[src/rtl/inst_fetch_queue_pkg.sv]
// Shared widths, opcode constants and queue entry payload for the instruction fetch queue.
// IFQ_PREDECODE_EN adds a per-entry control-flow flag to the payload.
`ifndef PC_WIDTH
`define PC_WIDTH 32
`endif
`ifndef INST_WIDTH
`define INST_WIDTH 32
`endif

package inst_fetch_queue_pkg;

    localparam int unsigned PC_WIDTH   = `PC_WIDTH;
    localparam int unsigned INST_WIDTH = `INST_WIDTH;

`ifdef IFQ_PREDECODE_EN
    localparam logic [6:0] OPC_BRANCH = 7'b1100011;
    localparam logic [6:0] OPC_JAL    = 7'b1101111;
    localparam logic [6:0] OPC_JALR   = 7'b1100111;

    typedef struct packed {
        logic [PC_WIDTH-1:0]   pc;
        logic [INST_WIDTH-1:0] inst;
        logic                  is_ctrl;
    } ifq_entry_t;

    // Branch, jal and jalr all redirect the front end.
    function automatic logic is_ctrl_op(input logic [6:0] opcode);
        return (opcode == OPC_BRANCH) || (opcode == OPC_JAL) || (opcode == OPC_JALR);
    endfunction
`else
    typedef struct packed {
        logic [PC_WIDTH-1:0]   pc;
        logic [INST_WIDTH-1:0] inst;
    } ifq_entry_t;
`endif

endpackage

[src/rtl/inst_fetch_queue_if.sv]
// Fetch-side bundle: PC register handshake, instruction memory port and decode valid/ready.
// master is the fetch queue, slave is the surrounding core and memory.
interface inst_fetch_queue_if;
    import inst_fetch_queue_pkg::*;

    logic                  cpu_en;
    logic [PC_WIDTH-1:0]   pc;
    logic                  flush;
    logic                  pc_stall;
    logic                  imem_rd_en;
    logic [PC_WIDTH-1:0]   imem_addr;
    logic [INST_WIDTH-1:0] imem_rdata;
    logic                  ifq_valid;
    logic                  ifq_ready;
    logic [PC_WIDTH-1:0]   ifq_pc;
    logic [INST_WIDTH-1:0] ifq_inst;
    logic                  ifq_is_ctrl;

    modport master (
        input  cpu_en, pc, flush, imem_rdata, ifq_ready,
        output pc_stall, imem_rd_en, imem_addr, ifq_valid, ifq_pc, ifq_inst, ifq_is_ctrl
    );

    modport slave (
        output cpu_en, pc, flush, imem_rdata, ifq_ready,
        input  pc_stall, imem_rd_en, imem_addr, ifq_valid, ifq_pc, ifq_inst, ifq_is_ctrl
    );

endinterface

[src/rtl/ifq_fifo.sv]
// Circular-buffer storage for fetched entries: wrapping pointers, occupancy count,
// push/pop with a clear that dominates both.
module ifq_fifo
    import inst_fetch_queue_pkg::*;
#(
    parameter int unsigned DEPTH = 4
) (
    input  logic                           clk,
    input  logic                           rst_n,
    input  logic                           clear,
    input  logic                           push,
    input  ifq_entry_t                     push_data,
    input  logic                           pop,
    output ifq_entry_t                     head,
    output logic [$clog2(DEPTH + 1)-1:0]   count
);

    localparam int unsigned PTR_W = $clog2(DEPTH);
    localparam int unsigned CNT_W = $clog2(DEPTH + 1);

    ifq_entry_t       mem [DEPTH];
    logic [PTR_W-1:0] wr_ptr;
    logic [PTR_W-1:0] rd_ptr;

    // DEPTH is a power of two, so pointers wrap by natural overflow.
    always_ff @(posedge clk or negedge rst_n) begin
        if (!rst_n) begin
            wr_ptr <= '0;
            rd_ptr <= '0;
            count  <= '0;
            for (int i = 0; i < int'(DEPTH); i++) begin
                mem[i] <= '0;
            end
        end else if (clear) begin
            wr_ptr <= '0;
            rd_ptr <= '0;
            count  <= '0;
        end else begin
            if (push) begin
                mem[wr_ptr] <= push_data;
                wr_ptr      <= wr_ptr + PTR_W'(1);
            end
            if (pop) begin
                rd_ptr <= rd_ptr + PTR_W'(1);
            end
            count <= count + CNT_W'(push) - CNT_W'(pop);
        end
    end

    assign head = mem[rd_ptr];

endmodule

[src/rtl/inst_fetch_queue.sv]
// Fetch stage: issues pc to a 1-cycle synchronous imem, queues {pc, word} and drains to decode.
// Optional IFQ_PREDECODE_EN macro stores a branch/jal/jalr flag per entry on ifq_is_ctrl.
module inst_fetch_queue
    import inst_fetch_queue_pkg::*;
#(
    parameter int unsigned IFQ_DEPTH = 4
) (
    input  logic                clk,
    input  logic                rst_n,
    inst_fetch_queue_if.master  ifc
);

    localparam int unsigned CNT_W = $clog2(IFQ_DEPTH + 1);
    localparam int unsigned SUM_W = CNT_W + 1;

    logic                issue;
    logic                push;
    logic                pop;
    logic                valid;
    logic                stall;
    logic                pending_vld;
    logic [PC_WIDTH-1:0] pending_pc;
    logic [CNT_W-1:0]    count;
    logic [SUM_W-1:0]    occupancy;
    ifq_entry_t          push_data;
    ifq_entry_t          head;

    // Reserve a slot for the in-flight response; a same-cycle pop earns no credit.
    assign occupancy = SUM_W'(count) + SUM_W'(pending_vld);
    assign stall     = (occupancy >= SUM_W'(IFQ_DEPTH));
    assign valid     = (count != '0);

    assign issue = ifc.cpu_en & ~stall & ~ifc.flush;
    assign push  = pending_vld & ~ifc.flush;
    assign pop   = valid & ifc.ifq_ready & ifc.cpu_en;

    // Track the one outstanding memory read; a flush orphans it.
    always_ff @(posedge clk or negedge rst_n) begin
        if (!rst_n) begin
            pending_vld <= 1'b0;
            pending_pc  <= '0;
        end else if (ifc.flush) begin
            pending_vld <= 1'b0;
        end else begin
            pending_vld <= issue;
            if (issue) begin
                pending_pc <= ifc.pc;
            end
        end
    end

    always_comb begin
        push_data      = '0;
        push_data.pc   = pending_pc;
        push_data.inst = ifc.imem_rdata;
`ifdef IFQ_PREDECODE_EN
        push_data.is_ctrl = is_ctrl_op(ifc.imem_rdata[6:0]);
`endif
    end

    ifq_fifo #(
        .DEPTH (IFQ_DEPTH)
    ) u_fifo (
        .clk       (clk),
        .rst_n     (rst_n),
        .clear     (ifc.flush),
        .push      (push),
        .push_data (push_data),
        .pop       (pop),
        .head      (head),
        .count     (count)
    );

    assign ifc.pc_stall   = stall;
    assign ifc.imem_rd_en = issue;
    assign ifc.imem_addr  = ifc.pc;
    assign ifc.ifq_valid  = valid;
    assign ifc.ifq_pc     = head.pc;
    assign ifc.ifq_inst   = head.inst;
`ifdef IFQ_PREDECODE_EN
    assign ifc.ifq_is_ctrl = head.is_ctrl;
`else
    assign ifc.ifq_is_ctrl = 1'b0;
`endif

endmodule

[src/flat_wrapper.sv]
// flat-port wrapper written by rule: the top's interface ports become plain ports
module inst_fetch_queue_flat import inst_fetch_queue_pkg::*;
#(
    parameter int unsigned IFQ_DEPTH = 4
)
  (clk, rst_n, ifc_cpu_en, ifc_pc, ifc_flush, ifc_imem_rdata, ifc_ifq_ready, ifc_pc_stall, ifc_imem_rd_en, ifc_imem_addr, ifc_ifq_valid, ifc_ifq_pc, ifc_ifq_inst, ifc_ifq_is_ctrl);
  inst_fetch_queue_if ifc_i ();
  input  logic clk;
  input  logic rst_n;
  input wire logic [$bits(ifc_i.cpu_en)-1:0] ifc_cpu_en;
  input wire logic [$bits(ifc_i.pc)-1:0] ifc_pc;
  input wire logic [$bits(ifc_i.flush)-1:0] ifc_flush;
  input wire logic [$bits(ifc_i.imem_rdata)-1:0] ifc_imem_rdata;
  input wire logic [$bits(ifc_i.ifq_ready)-1:0] ifc_ifq_ready;
  output wire logic [$bits(ifc_i.pc_stall)-1:0] ifc_pc_stall;
  output wire logic [$bits(ifc_i.imem_rd_en)-1:0] ifc_imem_rd_en;
  output wire logic [$bits(ifc_i.imem_addr)-1:0] ifc_imem_addr;
  output wire logic [$bits(ifc_i.ifq_valid)-1:0] ifc_ifq_valid;
  output wire logic [$bits(ifc_i.ifq_pc)-1:0] ifc_ifq_pc;
  output wire logic [$bits(ifc_i.ifq_inst)-1:0] ifc_ifq_inst;
  output wire logic [$bits(ifc_i.ifq_is_ctrl)-1:0] ifc_ifq_is_ctrl;
  assign ifc_i.cpu_en = ifc_cpu_en;
  assign ifc_i.pc = ifc_pc;
  assign ifc_i.flush = ifc_flush;
  assign ifc_i.imem_rdata = ifc_imem_rdata;
  assign ifc_i.ifq_ready = ifc_ifq_ready;
  assign ifc_pc_stall = ifc_i.pc_stall;
  assign ifc_imem_rd_en = ifc_i.imem_rd_en;
  assign ifc_imem_addr = ifc_i.imem_addr;
  assign ifc_ifq_valid = ifc_i.ifq_valid;
  assign ifc_ifq_pc = ifc_i.ifq_pc;
  assign ifc_ifq_inst = ifc_i.ifq_inst;
  assign ifc_ifq_is_ctrl = ifc_i.ifq_is_ctrl;
  inst_fetch_queue #(.IFQ_DEPTH(IFQ_DEPTH)) u_core (.clk(clk), .rst_n(rst_n), .ifc(ifc_i));
endmodule
[config.mk]
export PLATFORM = asap7
export DESIGN_NAME = inst_fetch_queue_flat
export DESIGN_NICKNAME = d
export VERILOG_FILES = /design/src/rtl/inst_fetch_queue_pkg.sv /design/src/rtl/inst_fetch_queue_if.sv /design/src/rtl/ifq_fifo.sv /design/src/rtl/inst_fetch_queue.sv /design/src/flat_wrapper.sv
export SDC_FILE = /design/constraint.sdc
export NUM_CORES = 1
export LEC_CHECK = 0
export BUFFER_PORTS_ARGS = -buffer_cell BUFx2_ASAP7_75t_R
export CORE_MARGIN = 3
export CORE_UTILIZATION = 65
export CORNER = TC
export DETAILED_ROUTE_END_ITERATION = 12
export GPL_TIMING_DRIVEN = 0
export HOLD_SLACK_MARGIN = 3.0
export PLACE_DENSITY = 0.88
export SLEW_MARGIN = 40
export SYNTH_ARGS = -nofsm -noshare
export SYNTH_HDL_FRONTEND = slang
export SYNTH_SLANG_ARGS = --single-unit
export TNS_END_PERCENT = 30
[constraint.sdc]
# times in ps, capacitances in fF
create_clock -name clk -period 480 [get_ports clk]
set_input_delay 48 -clock clk [delete_from_list [all_inputs] [get_ports clk]]
set_output_delay 48 -clock clk [all_outputs]
set_load 0.5 [all_outputs]
### Yosys cells after proc, flatten, opt, wreduce, memory -nomap -nowiden

Index checks and enable logic that the tools add are counted.

| word-level totals | value |
|---|---|
| input bits | 69 |
| bits in registers | 296 |
| word-level logic and storage cells | 49 |
| output and inout bits | 100 |

| cells by class | value |
|---|---|
| magnitude comparators | 4 |
| add/subtract/negate cells | 5 |
| reduce and logical (&&, ||, !) cells | 6 |
| bitwise logic cells | 9 |
| muxes and demuxes | 12 |

Operator list:

| cell | number |
|---|---|
| 256-bit bitwise mux | 1 |
| 64-bit 2-to-1 mux | 3 |
| 64-bit binary-select mux with 2-bit select | 1 |
| 64-bit demux with 2-bit select | 1 |
| 2-bit 2-to-1 mux | 4 |
| 3-bit >= comparator, second input constant | 2 |
| 2-bit NOT with 3-bit output | 2 |
| 1-bit bitwise AND | 5 |
| 2-bit by 1-bit adder with 2-bit output, second input constant | 2 |
| 3-bit by 1-bit adder with 4-bit output | 1 |
| 4-bit by 3-bit >= comparator with 1-bit output, second input constant | 1 |
| 2-bit AND reduction | 2 |
| 2-bit nonzero test | 2 |
| 3-bit by 1-bit adder with 3-bit output | 1 |
| 3-bit by 1-bit < comparator with 1-bit output, second input constant | 1 |
| 3-bit 2-to-1 mux | 1 |
| 3-bit nonzero test | 1 |
| 3-bit by 1-bit subtractor with 3-bit output | 1 |
| 1-bit NOT | 2 |
| 1-bit logical AND | 1 |
| 1-bit 2-to-1 mux | 1 |

### Logic depth before layout (Yosys ltp)

| logic depth | value |
|---|---|
| word-level depth | 6 |
| mapped depth | 10 |
| gate-level depth less buffers | 7 |

### Cells and area by module

A second synthesis with hierarchy kept.

| second synthesis, totals | value |
|---|---|
| cells, all modules | 1746 |
| area, all modules | 240.964 µm² |

Modules (own cells, without submodules):

| module | area an instance (µm²) | cells an instance | instances | seq. area each (µm²) |
|---|---|---|---|---|
| ifq_fifo | 216.834 | 1566 | 1 | 99.698 |
| inst_fetch_queue | 24.130 | 180 | 1 | 12.510 |

### Worst setup path before layout

OpenSTA, ideal clock, no wires.

| timing path | value |
|---|---|
| kind | register to register |
| from | register u_core.pending_vld |
| to | register u_core.u_fifo.count[2] |
| clock period less this slack | 324.9 ps |
| buffers on the path | 3 |
| setup time | 18.8 ps |
| required time | 461.2 ps |
| arrival | 306.1 ps |
| slack | 155.1 ps |
| stages on the path, launching flop included | 11 |
| cell sequence | DFFASRHQNx1 > BUFx6f > NOR2x2 > BUFx3 > BUFx3 > OR3x1 > AO21x1 > FAx1 > XOR2x2 > XNOR2x2 > AND2x2 |

| between the ends | value |
|---|---|
| word-level cells in the longest chain between the ends | 4 |

RTL lines:

| what | RTL line | text |
|---|---|---|
| from (decl) | inst_fetch_queue.sv:21 | `logic pending_vld;` |
| from (signal assigned) | inst_fetch_queue.sv:45 | `pending_vld <= issue;` |
| 1-bit bitwise AND | inst_fetch_queue.sv:34 | `assign push = pending_vld & ~ifc.flush;` |
| 3-bit by 1-bit adder with 3-bit output | ifq_fifo.sv:46 | `count <= count + CNT_W'(push) - CNT_W'(pop);` |
| 3-bit by 1-bit subtractor with 3-bit output | ifq_fifo.sv:46 |  |
| 3-bit 2-to-1 mux | ifq_fifo.sv:34 | `end else if (clear) begin` |
| to (signal assigned) | ifq_fifo.sv:46 |  |
| to (decl) | ifq_fifo.sv:15 | `output logic [$clog2(DEPTH + 1)-1:0] count` |

No other way between the ends.
A chain may end at the register's enable or synchronous reset.

### Worst setup path after layout

| timing path | value |
|---|---|
| from | register u_core.u_fifo.rd_ptr[1] |
| to | output ifc_ifq_inst[31] |

| between the ends | value |
|---|---|
| word-level cells in the longest chain between the ends | 4 |

RTL lines:

| what | RTL line | text |
|---|---|---|
| from (decl) | ifq_fifo.sv:23 | `logic [PTR_W-1:0] rd_ptr;` |
| from (signal assigned) | ifq_fifo.sv:44 | `rd_ptr <= rd_ptr + PTR_W'(1);` |
| 2-bit NOT with 3-bit output (not written as such) | ifq_fifo.sv:50 | `assign head = mem[rd_ptr];` |
| 64-bit binary-select mux with 2-bit select | ifq_fifo.sv:50 |  |
| 64-bit 2-to-1 mux (not written as such) (2 in series) | ifq_fifo.sv:50 |  |
| to (decl) | flat_wrapper.sv:20 | `output wire logic [$bits(ifc_i.ifq_inst)-1:0] ifc_ifq_inst;` |

No other way between the ends. The select of a mux whose other input is x is not followed.

==> flow_summary.json <==
{
  "status": "completed",
  "synth.distinct_cells": 32,
  "fmax_ghz": 2.409,
  "grt_max_degree": 64,
  "drc": 0,
  "routed_wirelength_um": 5811,
  "slew_headroom": 0.5405,
  "slew_viol_final": 0,
  "cts_setup_buffers": 0,
  "rows": 68,
  "yosys.area.top_type_share": 0.4947,
  "hold_viol": 0,
  "cts-resized-gates": 0,
  "core_sq_um": 342.0,
  "critPathMaxStageDelay_ps": 72,
  "min_path_type": "in2async",
  "synth-seq-cells": 296,
  "clock_latency_ps": 95,
  "cp.required_ps": 432,
  "dieArea_sq_um": 609.1,
  "min_period_ps": 415.1,
  "drtIter0Drc": 336,
  "ys_top_cells_by_area": "DFFASRHQNx1 (49%), AO21x1 (9.4%), AND4x1 (7.2%)",
  "period_share": 0.8648,
  "grt_pass1_wl_um": 8914,
  "r2r_slack_ps": 127,
  "avgSynthCellArea_sq_um": 0.1407,
  "gp_congestion": 0.5874,
  "grt_usage": 0.1111,
  "clock_path_buffers": 3,
  "via_count": 17840,
  "cts_hold_buf": 104,
  "cts-root-buf": "BUFx4",
  "start_util": 0.6631,
  "htree_levels": 2,
  "diodes": 0,
  "clock_sink_count": 296,
  "grt_pass1_vias": 16330,
  "worst_path_most_repeated_cell": "BUFx2",
  "die_h_um": 24.68,
  "die_w_um": 24.68,
  "netlist_instances": 1612,
  "synth_area_sq_um": 226.8,
  "ant_nets": 0,
  "slowest_stage": "DFFASRHQNx1",
  "synthFlopType": "DFFASRHQNx1",
  "overflow": 0,
  "arrival_ps": 367,
  "leakage_nw": 214.4,
  "fin_skew_ps": 7.643,
  "tritoncts": "done",
  "layout.nets": 2299,
  "port_buffers": 165,
  "drive_above_1_share": 0.3307,
  "syn2layout_area_growth_pct": 21.14,
  "io_pins": 169,
  "critPathMaxFanout": 10,
  "place_hpwl_um": 4240,
  "setup_violations": 0,
  "place_ws_ps": 134.3,
  "via_per_inst": 7.484,
  "startpoint_type": "flip-flop",
  "synth.yosys.seq_area_share": 0.4947,
  "crit_type": "reg2out",
  "path_cells": "INVx1 -> BUFx2 -> OA211x2 -> AO21x1 -> BUFx2",
  "max-cap-violations": 0,
  "clk_pin_slew_worst_paths_ps": 15,
  "post_drt_wl_per_cell_um": 2.439,
  "max-vdd-ir-drop_uv": 3401,
  "worst_slack_ps": 64.91,
  "tightest_slew_ps": 147.0,
  "endpoint_kind": "primary output",
  "p_per_area_nw_per_um2": 9480,
  "cts_inserted_buffers": 36,
  "first_pass_iters": 4,
  "yosysTopAreaCell": "DFFASRHQNx1",
  "yosysWarnings": 1,
  "rsz0062_at_grt": "false",
  "async_reset_ff_frac": 1.000,
  "tns_ps": 0
}
[per-stage QoR]
step / area, sq um / power, mW / utilization / hold slack, ps / cells
finish: 274.8 / 2.605 / 0.8033 / 3.743 / 2383
detailed placement: 258.0 / 2.019 / 0.7543 / 54.03 / 2213
global route: 274.8 / 2.686 / 0.8033 / 3.242 / 2383
floorplan: 239.7 / 1.741 / - / 26.84 / 1907
CTS: 274.0 / 2.599 / 0.8012 / 3.021 / 2373
global placement: 255.7 / 2.000 / 0.7476 / 57.15 / 2208
[state kept, by name (all words and copies together) (netlist names)]
register              flops
u_core.u_fifo.rd_ptr      2
u_core.pending_vld        1
u_core.pending_pc        32
u_core.u_fifo.wr_ptr      2
u_core.u_fifo.count       3
u_core.u_fifo.mem       256
[worst max-delay path, delay by kind of cell (launching register included)]
kind	cells	cell delay [ps]
AOI/OAI and AO/OA	2	70
DFF	1	72
buffers and inverters	3	127
[report_power, final]
| part | switching (mW) | leakage [nW] | internal [mW] |
|---|---|---|---|
| Sequential | 0.178 | 49.6 | 0.954 |
| Combinational | 0.441 | 154 | 0.453 |
| Clock | 0.251 | 11.1 | 0.327 |
| Total | 0.871 | 214 | 1.73 |
[cell type report]
class,count,area [sq um]
plain buffers,181,14.62
clock buffers,56,8.442
fillers,1611,67.29
inverters,202,8.879
multi-input cells,931,91.02
flip-flops and latches,296,112.2
well taps,136,3.966
tie cells,297,12.99
repair buffers,284,22.63
[cell usage after synthesis, types with 2 or more instances]
| cell | count |
|---|---|
| NOR2x1 | 33 |
| OA21x2 | 32 |
| BUFx4f | 2 |
| XNOR2x2 | 2 |
| AOI21x1 | 96 |
| BUFx2 | 131 |
| NAND2x1 | 65 |
| INVx1 | 199 |
| AND3x1 | 68 |
| AND2x2 | 37 |
| BUFx3 | 37 |
| AND4x1 | 160 |
| AO21x2 | 15 |
| OR3x1 | 4 |
| INVx2 | 3 |
| OA211x2 | 64 |
| OAI21x1 | 35 |
| DFFASRHQNx1 | 296 |
| AO21x1 | 244 |
| XOR2x2 | 2 |
| BUFx6f | 11 |
| OR2x2 | 64 |
| OR4x1 | 3 |
[cells by family (layout without fill, tap and decap cells)]
logic type,after synthesis,after routing,synth area share
XOR/XNOR,4,4,0.002828
AND/OR/NAND/NOR,439,439,0.1811
flip-flops,296,296,0.4947
adder cells (fa/ha/maj),1,1,0.0008999
other,2,297,0.0003857
AO/OA/AOI/OAI,487,487,0.2165
buffers and inverters,383,723,0.1036
[path summary, 6_finish.rpt]
| kind | startpoint | end | cells after the start |
|---|---|---|---|
| worst max-delay path | u_core.u_fifo.rd_ptr[1] | ifc_ifq_inst[31] | 5 |
| worst min-delay path | rst_n | u_core.u_fifo.mem[10] | 4 |
| worst max register to register | u_core.pending_vld | u_core.u_fifo.count[2] | 10 |
| worst min register to register | u_core.u_fifo.mem[164] | u_core.u_fifo.mem[164] | 1 |
| max in group asynchronous | rst_n | u_core.u_fifo.mem[39] | 6 |
| min in group clk | ifc_pc[21] | u_core.pending_pc[21] | 4 |
[layout by cell type, fill, tap and decap left out, types with 2 or more instances in the layout]
| cell type | n |
|---|---|
| AND2x2 | 37 |
| AND3x1 | 68 |
| AND4x1 | 160 |
| AO21x1 | 244 |
| AO21x2 | 15 |
| AOI21x1 | 96 |
| BUFx2 | 419 |
| BUFx24 | 5 |
| BUFx3 | 37 |
| BUFx4 | 5 |
| BUFx4f | 2 |
| BUFx6f | 11 |
| BUFx8 | 41 |
| DFFASRHQNx1 | 296 |
| INVx1 | 199 |
| INVx2 | 3 |
| NAND2x1 | 65 |
| NOR2x1 | 33 |
| OA211x2 | 64 |
| OA21x2 | 32 |
| OAI21x1 | 35 |
| OR2x2 | 64 |
| OR3x1 | 4 |
| OR4x1 | 3 |
| TIEHIx1 | 296 |
| XNOR2x2 | 2 |
| XOR2x2 | 2 |
[routing by layer]
metal | global-route usage | routed length (um) | vias to the layer above
M1 | - | - | 6357
M2 | 0.2396 | 1705 | 9593
M3 | 0.2370 | 2934 | 1678
M4 | 0.03851 | 962 | 199
M5 | 0.02444 | 203 | 8
M6 | 0 | 5 | 0
M7 | 0 | 0 | -
Power figures use the tool's default switching activity.
